<file path="config.mk">
export PLATFORM = asap7
export DESIGN_NAME = pc_unit
export DESIGN_NICKNAME = d
export VERILOG_FILES = /design/src/rtl/pc_pkg.sv /design/src/rtl/ret_addr_stack.sv /design/src/rtl/pc_unit.sv
export SDC_FILE = /design/constraint.sdc
export NUM_CORES = 1
export LEC_CHECK = 0
export BUFFER_PORTS_ARGS = -buffer_cell BUFx2_ASAP7_75t_R
export CAP_MARGIN = 20
export CELL_PAD_IN_SITES_DETAIL_PLACEMENT = 1
export CELL_PAD_IN_SITES_GLOBAL_PLACEMENT = 2
export CORE_MARGIN = 2
export CORE_UTILIZATION = 43
export CORNER = BC
export CTS_CLUSTER_DIAMETER = 8
export CTS_CLUSTER_SIZE = 16
export DETAILED_ROUTE_END_ITERATION = 6
export PLACE_DENSITY_LB_ADDON = 0.1
export RECOVER_POWER = 100
export SYNTH_ARGS = -nofsm -noshare
export SYNTH_HDL_FRONTEND = slang
export SYNTH_HIERARCHICAL = 1
export SYNTH_MINIMUM_KEEP_SIZE = 0
export SYNTH_SLANG_ARGS = --single-unit
</file>
<file path="constraint.sdc">
# times in ps, capacitances in fF
create_clock -name clk -period 560 [get_ports clk]
set_input_delay 112 -clock clk [delete_from_list [all_inputs] [get_ports clk]]
set_output_delay 112 -clock clk [all_outputs]
set_load 0.5 [all_outputs]
</file>
<file path="src/rtl/pc_pkg.sv">
// pc_pkg: shared state and next-PC source encodings for the IF-stage PC unit.
// Rev 1.0
`default_nettype none

package pc_pkg;

  typedef enum logic [0:0] {
    RUN    = 1'b0,
    HALTED = 1'b1
  } pc_state_t;

  typedef enum logic [2:0] {
    SEL_HOLD = 3'd0,
    SEL_SEQ  = 3'd1,
    SEL_BR   = 3'd2,
    SEL_JMP  = 3'd3,
    SEL_CALL = 3'd4,
    SEL_RET  = 3'd5
  } pc_sel_t;

endpackage

`default_nettype wire

</file>
<file path="src/rtl/ret_addr_stack.sv">
// ret_addr_stack: circular return-address stack; a push when full overwrites the oldest entry.
// Rev 1.0
`default_nettype none

module ret_addr_stack #(
  parameter int ADDR_W    = 16,
  parameter int RAS_DEPTH = 4
) (
  input  logic              clk,
  input  logic              rst_n,
  input  logic              push,
  input  logic              pop,
  input  logic [ADDR_W-1:0] push_data,
  output logic [ADDR_W-1:0] top,
  output logic              empty,
  output logic              full
);

  localparam int PTR_W = (RAS_DEPTH > 1) ? $clog2(RAS_DEPTH) : 1;
  localparam int CNT_W = PTR_W + 1;
  localparam logic [PTR_W-1:0] PTR_ONE = PTR_W'(1);
  localparam logic [CNT_W-1:0] CNT_ONE = CNT_W'(1);
  localparam logic [CNT_W-1:0] CNT_MAX = CNT_W'(RAS_DEPTH);

  logic [ADDR_W-1:0] mem [RAS_DEPTH];
  logic [PTR_W-1:0]  wr_ptr;
  logic [CNT_W-1:0]  count;

  // wr_ptr always names the next free slot; when full that slot holds the oldest entry.
  assign top   = mem[wr_ptr - PTR_ONE];
  assign empty = (count == '0);
  assign full  = (count == CNT_MAX);

  always_ff @(posedge clk) begin
    if (push) begin
      mem[wr_ptr] <= push_data;
    end
  end

  always_ff @(posedge clk or negedge rst_n) begin
    if (!rst_n) begin
      wr_ptr <= '0;
      count  <= '0;
    end else if (push) begin
      wr_ptr <= wr_ptr + PTR_ONE;
      if (!full) begin
        count <= count + CNT_ONE;
      end
    end else if (pop && !empty) begin
      wr_ptr <= wr_ptr - PTR_ONE;
      count  <= count - CNT_ONE;
    end
  end

endmodule

`default_nettype wire

</file>
<file path="src/rtl/pc_unit.sv">
// pc_unit: registered instruction address with prioritised redirects, return-address stack and halt FSM.
// Rev 1.0
`default_nettype none

module pc_unit
  import pc_pkg::*;
#(
  parameter int                ADDR_W     = 16,
  parameter logic [ADDR_W-1:0] RESET_ADDR = '0,
  parameter int                RAS_DEPTH  = 4
) (
  input  logic              clk,
  input  logic              rst_n,
  input  logic              stall,
  input  logic              hlt,
  input  logic              br_taken,
  input  logic [ADDR_W-1:0] br_offset,
  input  logic              jmp,
  input  logic              call,
  input  logic              ret,
  input  logic [ADDR_W-1:0] tgt,
  output logic [ADDR_W-1:0] iaddr,
  output logic              halted,
  output logic              ras_err
);

  localparam logic [ADDR_W-1:0] ADDR_ONE = ADDR_W'(1);

  pc_state_t         state, state_next;
  pc_sel_t           sel;
  logic [ADDR_W-1:0] seq_addr, br_addr, next_addr;
  logic [ADDR_W-1:0] ras_top;
  logic              ras_empty, ras_full;
  logic              ras_push, ras_pop, err_next;

  assign seq_addr = iaddr + ADDR_ONE;
  assign br_addr  = seq_addr + br_offset;

  always_comb begin
    sel = SEL_SEQ;
    if (state == HALTED || hlt || stall) begin
      sel = SEL_HOLD;
    end else if (ret) begin
      sel = SEL_RET;
    end else if (call) begin
      sel = SEL_CALL;
    end else if (jmp) begin
      sel = SEL_JMP;
    end else if (br_taken) begin
      sel = SEL_BR;
    end
  end

  always_comb begin
    state_next = state;
    if (state == RUN && hlt) begin
      state_next = HALTED;
    end
  end

  // A ret on an empty stack holds the PC rather than jumping to stale data.
  always_comb begin
    next_addr = iaddr;
    ras_push  = 1'b0;
    ras_pop   = 1'b0;
    err_next  = 1'b0;
    case (sel)
      SEL_SEQ:  next_addr = seq_addr;
      SEL_BR:   next_addr = br_addr;
      SEL_JMP:  next_addr = tgt;
      SEL_CALL: begin
        next_addr = tgt;
        ras_push  = 1'b1;
        err_next  = ras_full;
      end
      SEL_RET: begin
        if (ras_empty) begin
          err_next = 1'b1;
        end else begin
          next_addr = ras_top;
          ras_pop   = 1'b1;
        end
      end
      default: next_addr = iaddr;
    endcase
  end

  always_ff @(posedge clk or negedge rst_n) begin
    if (!rst_n) begin
      state   <= RUN;
      iaddr   <= RESET_ADDR;
      ras_err <= 1'b0;
    end else begin
      state   <= state_next;
      iaddr   <= next_addr;
      ras_err <= err_next;
    end
  end

  assign halted = (state == HALTED);

  ret_addr_stack #(
    .ADDR_W    (ADDR_W),
    .RAS_DEPTH (RAS_DEPTH)
  ) u_ras (
    .clk       (clk),
    .rst_n     (rst_n),
    .push      (ras_push),
    .pop       (ras_pop),
    .push_data (seq_addr),
    .top       (ras_top),
    .empty     (ras_empty),
    .full      (ras_full)
  );

endmodule

`default_nettype wire

</file>
* Yosys cells after proc, flatten, opt, wreduce, memory -nomap -nowiden *
Memories as Yosys holds them, arrays and structs flattened.
Cells that the tools add are included.

storage, ports and cells
  input bits = 40
  latch bits = 0
  output and inout bits = 18
  register bits after elaboration = 23
  memories = 1
  logic and storage cells = 51
  ROM bits = 0
  memory bits (writable) = 64

memory list
  name       words  bits a word  read ports  clocked after memory_dff  wr ports  RTL line              text
  u_ras.mem  4      16           1           0                         1         ret_addr_stack.sv:25  logic [ADDR_W-1:0] mem [RAS_DEPTH];

cells by class
  $mul = 0
  order comparisons = 0
  equal/unequal tests = 8
  shifts and indexed selects = 0
  divide/modulo/power cells = 0
  muxes and demuxes = 19
  bitwise operators = 1
  add/subtract/negate cells = 6
  reductions and logical operators = 11

operators with widths
  operator                                                                count
  16-bit one-hot mux with 4 select lines                                  1
  3-bit two-way mux                                                       6
  16-bit by 1-bit adder with 16-bit output (second input constant)        1
  16-bit adder                                                            1
  16-bit two-way mux                                                      1
  3-bit equality test (second input constant)                             3
  2-bit two-way mux                                                       4
  3-bit by 2-bit equality test with 1-bit output (second input constant)  2
  1-bit two-way mux                                                       6
  2-bit != test (second input constant)                                   2
  2-bit AND reduction                                                     2
  4-bit nonzero test                                                      1
  3-bit by 1-bit adder with 3-bit output (second input constant)          1
  3-bit by 1-bit equality test with 1-bit output (second input constant)  1
  3-bit zero test                                                         1
  3-bit by 1-bit subtractor with 3-bit output (second input constant)     1
  2-bit by 1-bit adder with 2-bit output (second input constant)          1
  1-bit logical AND                                                       2
  1-bit logical OR                                                        2
  1-bit one-hot mux with 2 select lines                                   1
  2-bit nonzero test                                                      1
  2-bit OR reduction                                                      1
  2-bit by 1-bit subtractor with 2-bit output (second input constant)     1
  1-bit zero test                                                         1
  1-bit NOT                                                               1

* Longest topological paths before layout *
Gate-level depths: netlist of run 1.

  word-level depth = 10
  depth in mapped cells = 14
  depth with buffers taken out = 13

* Modules after synthesis *
Netlist of run 1, hierarchy kept.

modules (own cells, without submodules)
  module          area an instance (um^2)  seq. area each (um^2)  cells each  times used
  ret_addr_stack  49.878                   20.558                 394         1
  pc_unit         38.200                   6.823                  308         1

* Worst setup path after synthesis of run 1 *
No wires, ideal clock.

  kind = input port to flip-flop
  start point = input port br_offset[0]
  end point = register iaddr[9]
  path buffers = 0
  stages = 13
  arrival = 379.9 ps
  slack = 165.3 ps
  path through = AND2x2 -> FAx1 -> INVx1 -> FAx1 -> AO32x1 -> OR5x1 -> NAND3x1 -> AO31x2 -> AO21x1 -> XNOR2x2 -> OR3x1 -> AOI22x1 -> AO21x1

on the way
  longest elaborated chain between the ends = 2

ends and longest elaborated chain
  element                                 RTL line       text
  start, declared                         pc_unit.sv:17  input logic [ADDR_W-1:0] br_offset,
  16-bit adder                            pc_unit.sv:37  assign br_addr = seq_addr + br_offset;
  16-bit one-hot mux with 4 select lines  pc_unit.sv:67  case (sel)
  end signal, assigned                    pc_unit.sv:95  iaddr <= next_addr;
  end, declared                           pc_unit.sv:22  output logic [ADDR_W-1:0] iaddr,

No other way between the ends.
A chain may end at the register's enable or synchronous reset.

* Worst setup path in the final report of run 1 *
  start point = register iaddr[0]
  end point = register iaddr[9]

on the way
  longest elaborated chain between the ends = 3

ends and longest elaborated chain
  element                                   RTL line       text
  16-bit by 1-bit adder with 16-bit output  pc_unit.sv:36  assign seq_addr = iaddr + ADDR_ONE;
  named net seq_addr[2]                     pc_unit.sv:31  logic [ADDR_W-1:0] seq_addr, br_addr, next_addr;
  16-bit adder                              pc_unit.sv:37
  16-bit one-hot mux with 4 select lines    pc_unit.sv:67

The timed path passes the listed nets, and every way through them passes these cells.

==> summary.txt, run 1 <==
Status
  – Outcome: finished, final reports clean

Min path
  – Hold Path End: u_ras/mem[3][10]
  – Min-delay src: u_ras/mem[3][10]
  – Hold Path Stages: 2
  – Min-delay worst type: flop to flop

Clock network
  – Root buf cell: BUFx4
  – H-Tree Depth: 3
  – Postcts setup bufs: 0
  – Later-pin clock latency in the skew report: 50 ps
  – CTS max path bufs: 2
  – Clk sinks: 87
  – Clock buffer count from CTS: 9
  – Post-CTS sizing: 0
  – Cts hold-fix bufs: 0
  – TritonCTS clock tree: built
  – Clock-pin slew on the worst setup and hold paths: 22 ps

Timing
  – Setup WS post-layout: 142 ps
  – Slew Limit Headroom: 31.5%
  – Fin crit share: 74.6%
  – Hold WS: 46.6 ps
  – Final setup viols: 0
  – Total Neg Setup Slack: 0 ps
  – Fmax achieved: 2.39 GHz
  – Final hold violations: 0
  – Final Critical Period: 418 ps
  – Count of final max-slew check failures: 0
  – Worst Tran Pin Value: 219 ps
  – RSZ-0062 raised after global routing: no
  – Clock skew: 3.72 ps

Critical path
  – Reg2reg start: iaddr[0]
  – Reg2reg path depth: 12
  – Reg2Reg Setup Slack: 142 ps
  – CP max stage delay: 77 ps
  – Crit-path leading delay family: simple AND/OR/NAND/NOR gates
  – R2r endpoint: iaddr[9]
  – Largest fanout on the critical path: 14
  – CP max stage cell: DFFASRHQNx1
  – Crit path cell chain: NOR3x1 > NOR2x1 > FAx1 > AO32x1 > OR5x1 > NAND3x1 > AO31x2 > AO21x1 > XNOR2x2 > OR3x1 > AOI22x1 > AO21x1
  – Worst Setup Path Type: flop to flop
  – CP required: 596 ps
  – WP data arrival: 454 ps
  – Most frequent CP cell: AO21x1
  – Buf+Inv Stages, Crit Path: 0
  – CP startpoint kind: flop
  – Crit path capture type: flop

Floorplan
  – DIE AREA: 335 µm²
  – Site Rows: 52
  – Total core area: 200 µm²
  – Chip width: 18.3 µm
  – Starting Density: 44.0%
  – Die Y: 18.3 µm
  – Boundary Pins: 58

Power
  – Internal power: 401 µW
  – Switching pwr: 202 µW
  – Leakage: 0.0587 µW
  – PwrDens: 6450 nW/µm²
  – Net Sw Frac: 33.5%
  – Flop pwr share: 40.6%
  – Peak supply drop: 2.51 mV
  – Clock network fraction of total power: 29.0%
  – Part of the power in combinational logic: 30.5%

Logic synthesis
  – Flops & latches, synth: 87
  – Post-synthesis adder-cell area fraction: 1.95%
  – Compound-Gate Fraction of Synth Area: 27.7%
  – Synth cell types: 54
  – Syn Area/Cell: 0.125 µm²
  – Simple-gate share of the synthesized area: 22.3%
  – Main combinational cell family by area after synthesis: compound AO/OA/AOI/OAI gates
  – Xor-xnor portion of the synthesized cell area: 6.41%
  – Yosys warnings: 33
  – Cell count after synthesis: 702
  – Register area share after synthesis: 31.1%
  – Synth Cell Area: 88.1 µm²

GRT
  – GRT Resource Usage Total: 7.72%
  – Vias in the first global route: 6117
  – Largest net degree at the start of global routing: 69
  – First-pass GRT wire length: 3.34 mm
  – Overflow after GRT: 0

Route
  – Top Metal Used: M5
  – M3 Wirelength: 1.04 mm
  – M2 Routed Length: 956 µm
  – Average wire per standard cell: 2.57 µm
  – Vias: 6592
  – Post-Route WL: 2.19 mm
  – M4 WL: 131 µm
  – Total iterations of the first detailed-routing run: 4
  – Routed Antenna Nets: 0
  – DRC: 0
  – Vias per cell: 7.71
  – Drt initial violations: 168

Place
  – Input/output buffers: 57
  – Pre-CTS setup slack: 135 ps
  – RePlAce Congestion: 0.575
  – Inst Count DP: 839
  – Placed wire-length estimate: 1.56 mm

Finish
  – FILL cells: 1370
  – Nets: 788
  – Area Overhead vs Synth: 6.22%
  – Area of the multi-input gates: 51.1 µm²
  – Register area: 27.4 µm²
  – Layout cell share with drive strength beyond 1: 32.4%
  – # diodes: 0
  – Util after Layout: 46.7%
  – Post-Layout Cell Count: 855

Flow run
  – Max_cap viols: 0
synth_stat cells, drive strengths merged:
| master | n | area [µm²] |
|---|---|---|
| INV | 97 | 4.36 |
| AO21 | 87 | 7.80 |
| DFFHQN | 64 | 18.7 |
| OA21 | 51 | 5.21 |
| BUF | 48 | 4.86 |
| NOR2 | 48 | 4.20 |
| OR3 | 36 | 3.21 |
| NAND2 | 31 | 2.83 |
| XNOR2 | 28 | 4.51 |
| AO221 | 25 | 3.65 |
| OR4 | 24 | 2.45 |
| DFFASRHQN | 23 | 8.72 |
| OA211 | 23 | 2.68 |
| AND4 | 20 | 2.04 |
| AND2 | 13 | 1.20 |
| AND3 | 13 | 1.37 |
| MAJ | 10 | 1.31 |
| OR2 | 7 | 0.612 |
| XOR2 | 7 | 1.14 |
| AO22 | 5 | 0.671 |
| AOI21 | 5 | 0.583 |
| OAI21 | 5 | 0.583 |
| NOR3 | 4 | 0.642 |
| OA31 | 4 | 0.875 |
| AO32 | 3 | 0.350 |
| NAND3 | 3 | 0.612 |
| OR5 | 3 | 0.350 |
| AO31 | 2 | 0.467 |
| AOI221 | 2 | 0.408 |
| FA | 2 | 0.408 |
| OA221 | 2 | 0.467 |
| TIEHI | 2 | 0.0875 |
| AND5 | 1 | 0.117 |
| AO211 | 1 | 0.233 |
| AOI22 | 1 | 0.146 |
| OA22 | 1 | 0.146 |
| OAI22 | 1 | 0.146 |
final cells by class:
type,instances,share of cell area (%)
Multi-Input combinational cell,468,54.7
Sequential cell,87,29.3
Timing Repair Buffer,60,4.72
Inverter,97,4.60
Tap cell,104,3.24
Clock buffer,12,1.78
Tie cell,23,1.08
Clock inverter,4,0.655
power groups by stage:
stage	Sequential (µW)	Clock, µW	Combinational, µW
after floorplan	249	0	165
after global placement	253	0	182
after detailed placement	253	0	184
after CTS	245	177	184
after global routing	245	183	192
final	245	175	184
how the worst max path moves through the flow:
stage | end | cells after the start | start
global route | iaddr[9] | 12 | iaddr[0]
finish | iaddr[9] | 12 | iaddr[0]
floorplan | iaddr[9] | 13 | br_offset[0]
detailed placement | iaddr[9] | 14 | br_offset[0]
global placement | iaddr[9] | 14 | br_offset[0]
CTS | iaddr[9] | 12 | iaddr[0]
metal layers:
| layer | up-vias | global-route usage, % |
|---|---|---|
| M1 | 2504 | - |
| M2 | 3735 | 18.8 |
| M3 | 297 | 15.0 |
| M4 | 56 | 1.68 |
| M5 | 0 | 1.91 |
| M6 | 0 | 0 |
| M7 | - | 0 |
sequential cells by signal, indices dropped and copies added, names as in the netlist:
| name | count |
|---|---|
| u_ras/mem | 64 |
| iaddr | 16 |
| u_ras/count | 3 |
| u_ras/wr_ptr | 2 |
| halted | 1 |
| ras_err | 1 |
worst register-to-register path: stages (launching register included):
cell,delay (ps)
DFFASRHQNx1,77
NOR3x1,37
NOR2x1,34
FAx1,47
AO32x1,37
OR5x1,40
NAND3x1,19
AO31x2,22
AO21x1,16
XNOR2x2,26
OR3x1,22
AOI22x1,11
AO21x1,15
metrics by stage:
stage | power, µW | area (µm²)
after detailed placement | 437 | 91.6
after global routing | 621 | 93.6
after CTS | 606 | 93.9
after floorplan | 413 | 89.0
after global placement | 435 | 91.6
final | 603 | 93.6
cell usage in the layout, fill, tap and decap left out, types with 12 or more instances in the layout:
| cell type | synthesis | routed |
|---|---|---|
| OA21x2 | 51 | 51 |
| OA211x2 | 23 | 23 |
| AND4x1 | 20 | 20 |
| AND2x2 | 12 | 12 |
| OR4x1 | 24 | 24 |
| DFFASRHQNx1 | 23 | 23 |
| NAND2x1 | 29 | 31 |
| INVx1 | 92 | 94 |
| AND3x1 | 11 | 12 |
| DFFHQNx1 | 64 | 64 |
| AO21x2 | 13 | 13 |
| OR3x1 | 34 | 35 |
| AO221x1 | 25 | 25 |
| XNOR2x2 | 27 | 27 |
| AO21x1 | 74 | 74 |
| NOR2x1 | 48 | 48 |
| TIEHIx1 | 2 | 23 |
| BUFx2 | 23 | 58 |
cells by family after synthesis:
kind of cell	count (synthesis)
AOI/OAI and AO/OA	218
and+or+nand+nor	203
buffers and inverters	145
DFF	87
xor gates and xnor gates	35
adders and majority gates	12
other	2
No activity file was read; power rests on OpenSTA's default activity.
==> run 2, diff against run 1 <==
--- a/config.mk
+++ b/config.mk
@@ -10,7 +10,7 @@
 export CELL_PAD_IN_SITES_DETAIL_PLACEMENT = 1
 export CELL_PAD_IN_SITES_GLOBAL_PLACEMENT = 2
 export CORE_MARGIN = 2
-export CORE_UTILIZATION = 43
+export CORE_UTILIZATION = 36
 export CORNER = BC
 export CTS_CLUSTER_DIAMETER = 8
 export CTS_CLUSTER_SIZE = 16
==> constraint.sdc (replaced) <==
# times in ps, capacitances in fF
create_clock -name clk -period 360 [get_ports clk]
set_input_delay 72 -clock clk [delete_from_list [all_inputs] [get_ports clk]]
set_output_delay 72 -clock clk [all_outputs]
set_load 0.5 [all_outputs]
==> run 2 against run 1 <==
Effect of this change: combinational power increased by 60%; cell area increased by 1.6%; routed wire length increased by 5.2%; die area increased by 15%; global-route usage decreased by 0.63 points; critical path type unchanged; critical endpoint unchanged; largest power group unchanged.
==> summary.txt, run 2 (synthesis gave the netlist of run 1 again) <==
Route
  – Vias: 6655
  – Total iterations of the first detailed-routing run: 4
  – Post-Route WL: 2.31 mm
  – Routed Antenna Nets: 0
  – Vias per cell: 7.55
  – DRC: 0
  – Average wire per standard cell: 2.62 µm
  – Drt initial violations: 147

Status
  – Outcome: finished, final reports clean

Timing
  – Worst Tran Pin Value: 224 ps
  – Final Critical Period: 348 ps
  – Fin crit share: 96.6%
  – Count of final max-slew check failures: 0
  – Final hold violations: 0
  – RSZ-0062 raised after global routing: no
  – Slew Limit Headroom: 30.0%
  – Fmax achieved: 2.88 GHz
  – Total Neg Setup Slack: 0 ps
  – Clock skew: 4.42 ps
  – Final setup viols: 0

GRT
  – GR Util M3: 14.0%
  – M2 Track Usage GR: 17.2%
  – Gr busiest metal: M2
  – GRT Resource Usage Total: 7.09%
  – First-pass GRT wire length: 3.51 mm
  – Overflow after GRT: 0
  – Vias in the first global route: 6427
  – Largest net degree at the start of global routing: 45
  – M4 Resource Use GR: 1.37%

Finish
  – Post-Layout Cell Count: 881
  – Commonest non-fill, non-tap cell in the layout: INVx1
  – Area Overhead vs Synth: 7.88%
  – Biggest register: u_ras/mem
  – # diodes: 0
  – Most frequent cells in the layout: INVx1, AO21x1, BUFx2
  – Nets: 804
  – Design area: 95.0 µm²
  – Largest register FFs: 64
  – Layout cell share with drive strength beyond 1: 33.8%
  – Top Registers: u_ras/mem: 64 flops, iaddr: 16 flops, u_ras/count: 3 flops
  – Util after Layout: 39.7%

Place
  – Placed wire-length estimate: 1.68 mm
  – Input/output buffers: 57
  – Inst Count DP: 865
  – Placed Area: 93.4 µm²
  – RePlAce Congestion: 0.561

Clock network
  – Clock buffer count from CTS: 9
  – TritonCTS clock tree: built
  – Clk sinks: 87
  – Root buf cell: BUFx4
  – H-Tree Depth: 3
  – Cts hold-fix bufs: 0
  – Clock-pin slew on the worst setup and hold paths: 24 ps
  – Later-pin clock latency in the skew report: 51 ps
  – Postcts setup bufs: 0
  – CTS max path bufs: 2
  – Post-CTS sizing: 0

Flow run
  – Max_cap viols: 0

Power
  – PwrDens: 9680 nW/µm²
  – Peak supply drop: 2.20 mV
  – Leakage: 0.0597 µW

Critical path
  – Crit path capture type: flop
  – CP startpoint kind: flop
  – CP startpoint: iaddr[0]
  – CP required: 398 ps
  – Reg2reg start: iaddr[0]
  – Reg2Reg Setup Slack: 12 ps
  – Worst Setup Path Type: flop to flop
  – WP data arrival: 385 ps
  – R2r endpoint: iaddr[9]
  – Largest fanout on the critical path: 6
  – Reg2reg path depth: 13

Floorplan
  – DIE AREA: 386 µm²
  – Site Rows: 57
  – Boundary Pins: 58
  – Starting Density: 36.8%
  – Die Y: 19.6 µm
  – Total core area: 239 µm²
  – Chip width: 19.6 µm

Min path
  – Min-delay worst type: primary input to async pin
==> run 2: cell count changes in the layout (fill, tap and decap cells not counted), sizes merged <==
cell / delta
BUF: +14
CKINVDC: +1
INV: +1
==> run 2: worst max-delay path by stage <==
stage | to | slack (ps)
5_1_grt | iaddr[9] | 2
2_1_floorplan | iaddr[9] | -4
6_report | iaddr[9] | 12
3_5_place_dp | iaddr[9] | 3
4_1_cts | iaddr[9] | 11
3_3_place_gp | iaddr[9] | 5
==> run 2: through the flow <==
| stage | setup slack [ps] | hold slack (ps) | total power (µW) |
|---|---|---|---|
| after floorplan | -4.11 | 44.9 | 643 |
| after global placement | 5.20 | 45.6 | 689 |
| after detailed placement | 3.16 | 45.7 | 692 |
| after CTS | 10.9 | 30.8 | 928 |
| after global routing | 1.67 | 30.1 | 950 |
| final | 12.3 | 30.7 | 920 |
==> run 2: critical path: stages (launching register included) <==
cell,delay [ps]
DFFASRHQNx1,50
XOR2x2,38
FAx1,15
INVx1,16
FAx1,23
OA211x2,28
OR5x1,38
NAND3x1,13
AO31x2,20
AO21x1,16
XNOR2x2,26
OR3x1,21
AOI22x1,11
AO21x1,15
==> run 2: area by class of cell <==
class	instances	area (µm²)
tap	114	3.32
sequential	87	27.4
clock inverter	6	1.14
tie	23	1.01
timing repair buffer	76	5.80
clock buffer	10	1.04
multi-input combinational	468	51.0
fill	1497	144
inverter	97	4.30
==> run 2: report_power, final <==
part	switching [µW]	internal, µW
sequential	23.3	357
clock	161	84.1
combinational	150	145
==> run 2: layer usage <==
layer  wire length [µm]  up-vias  share of wire, %
M7                    0        -                 0
M6                    0        0                 0
M5                   65        0               2.8
M4                  130       48               5.6
M3                 1100      245                48
M2                 1010     3825                44
M1                    -     2537                 -
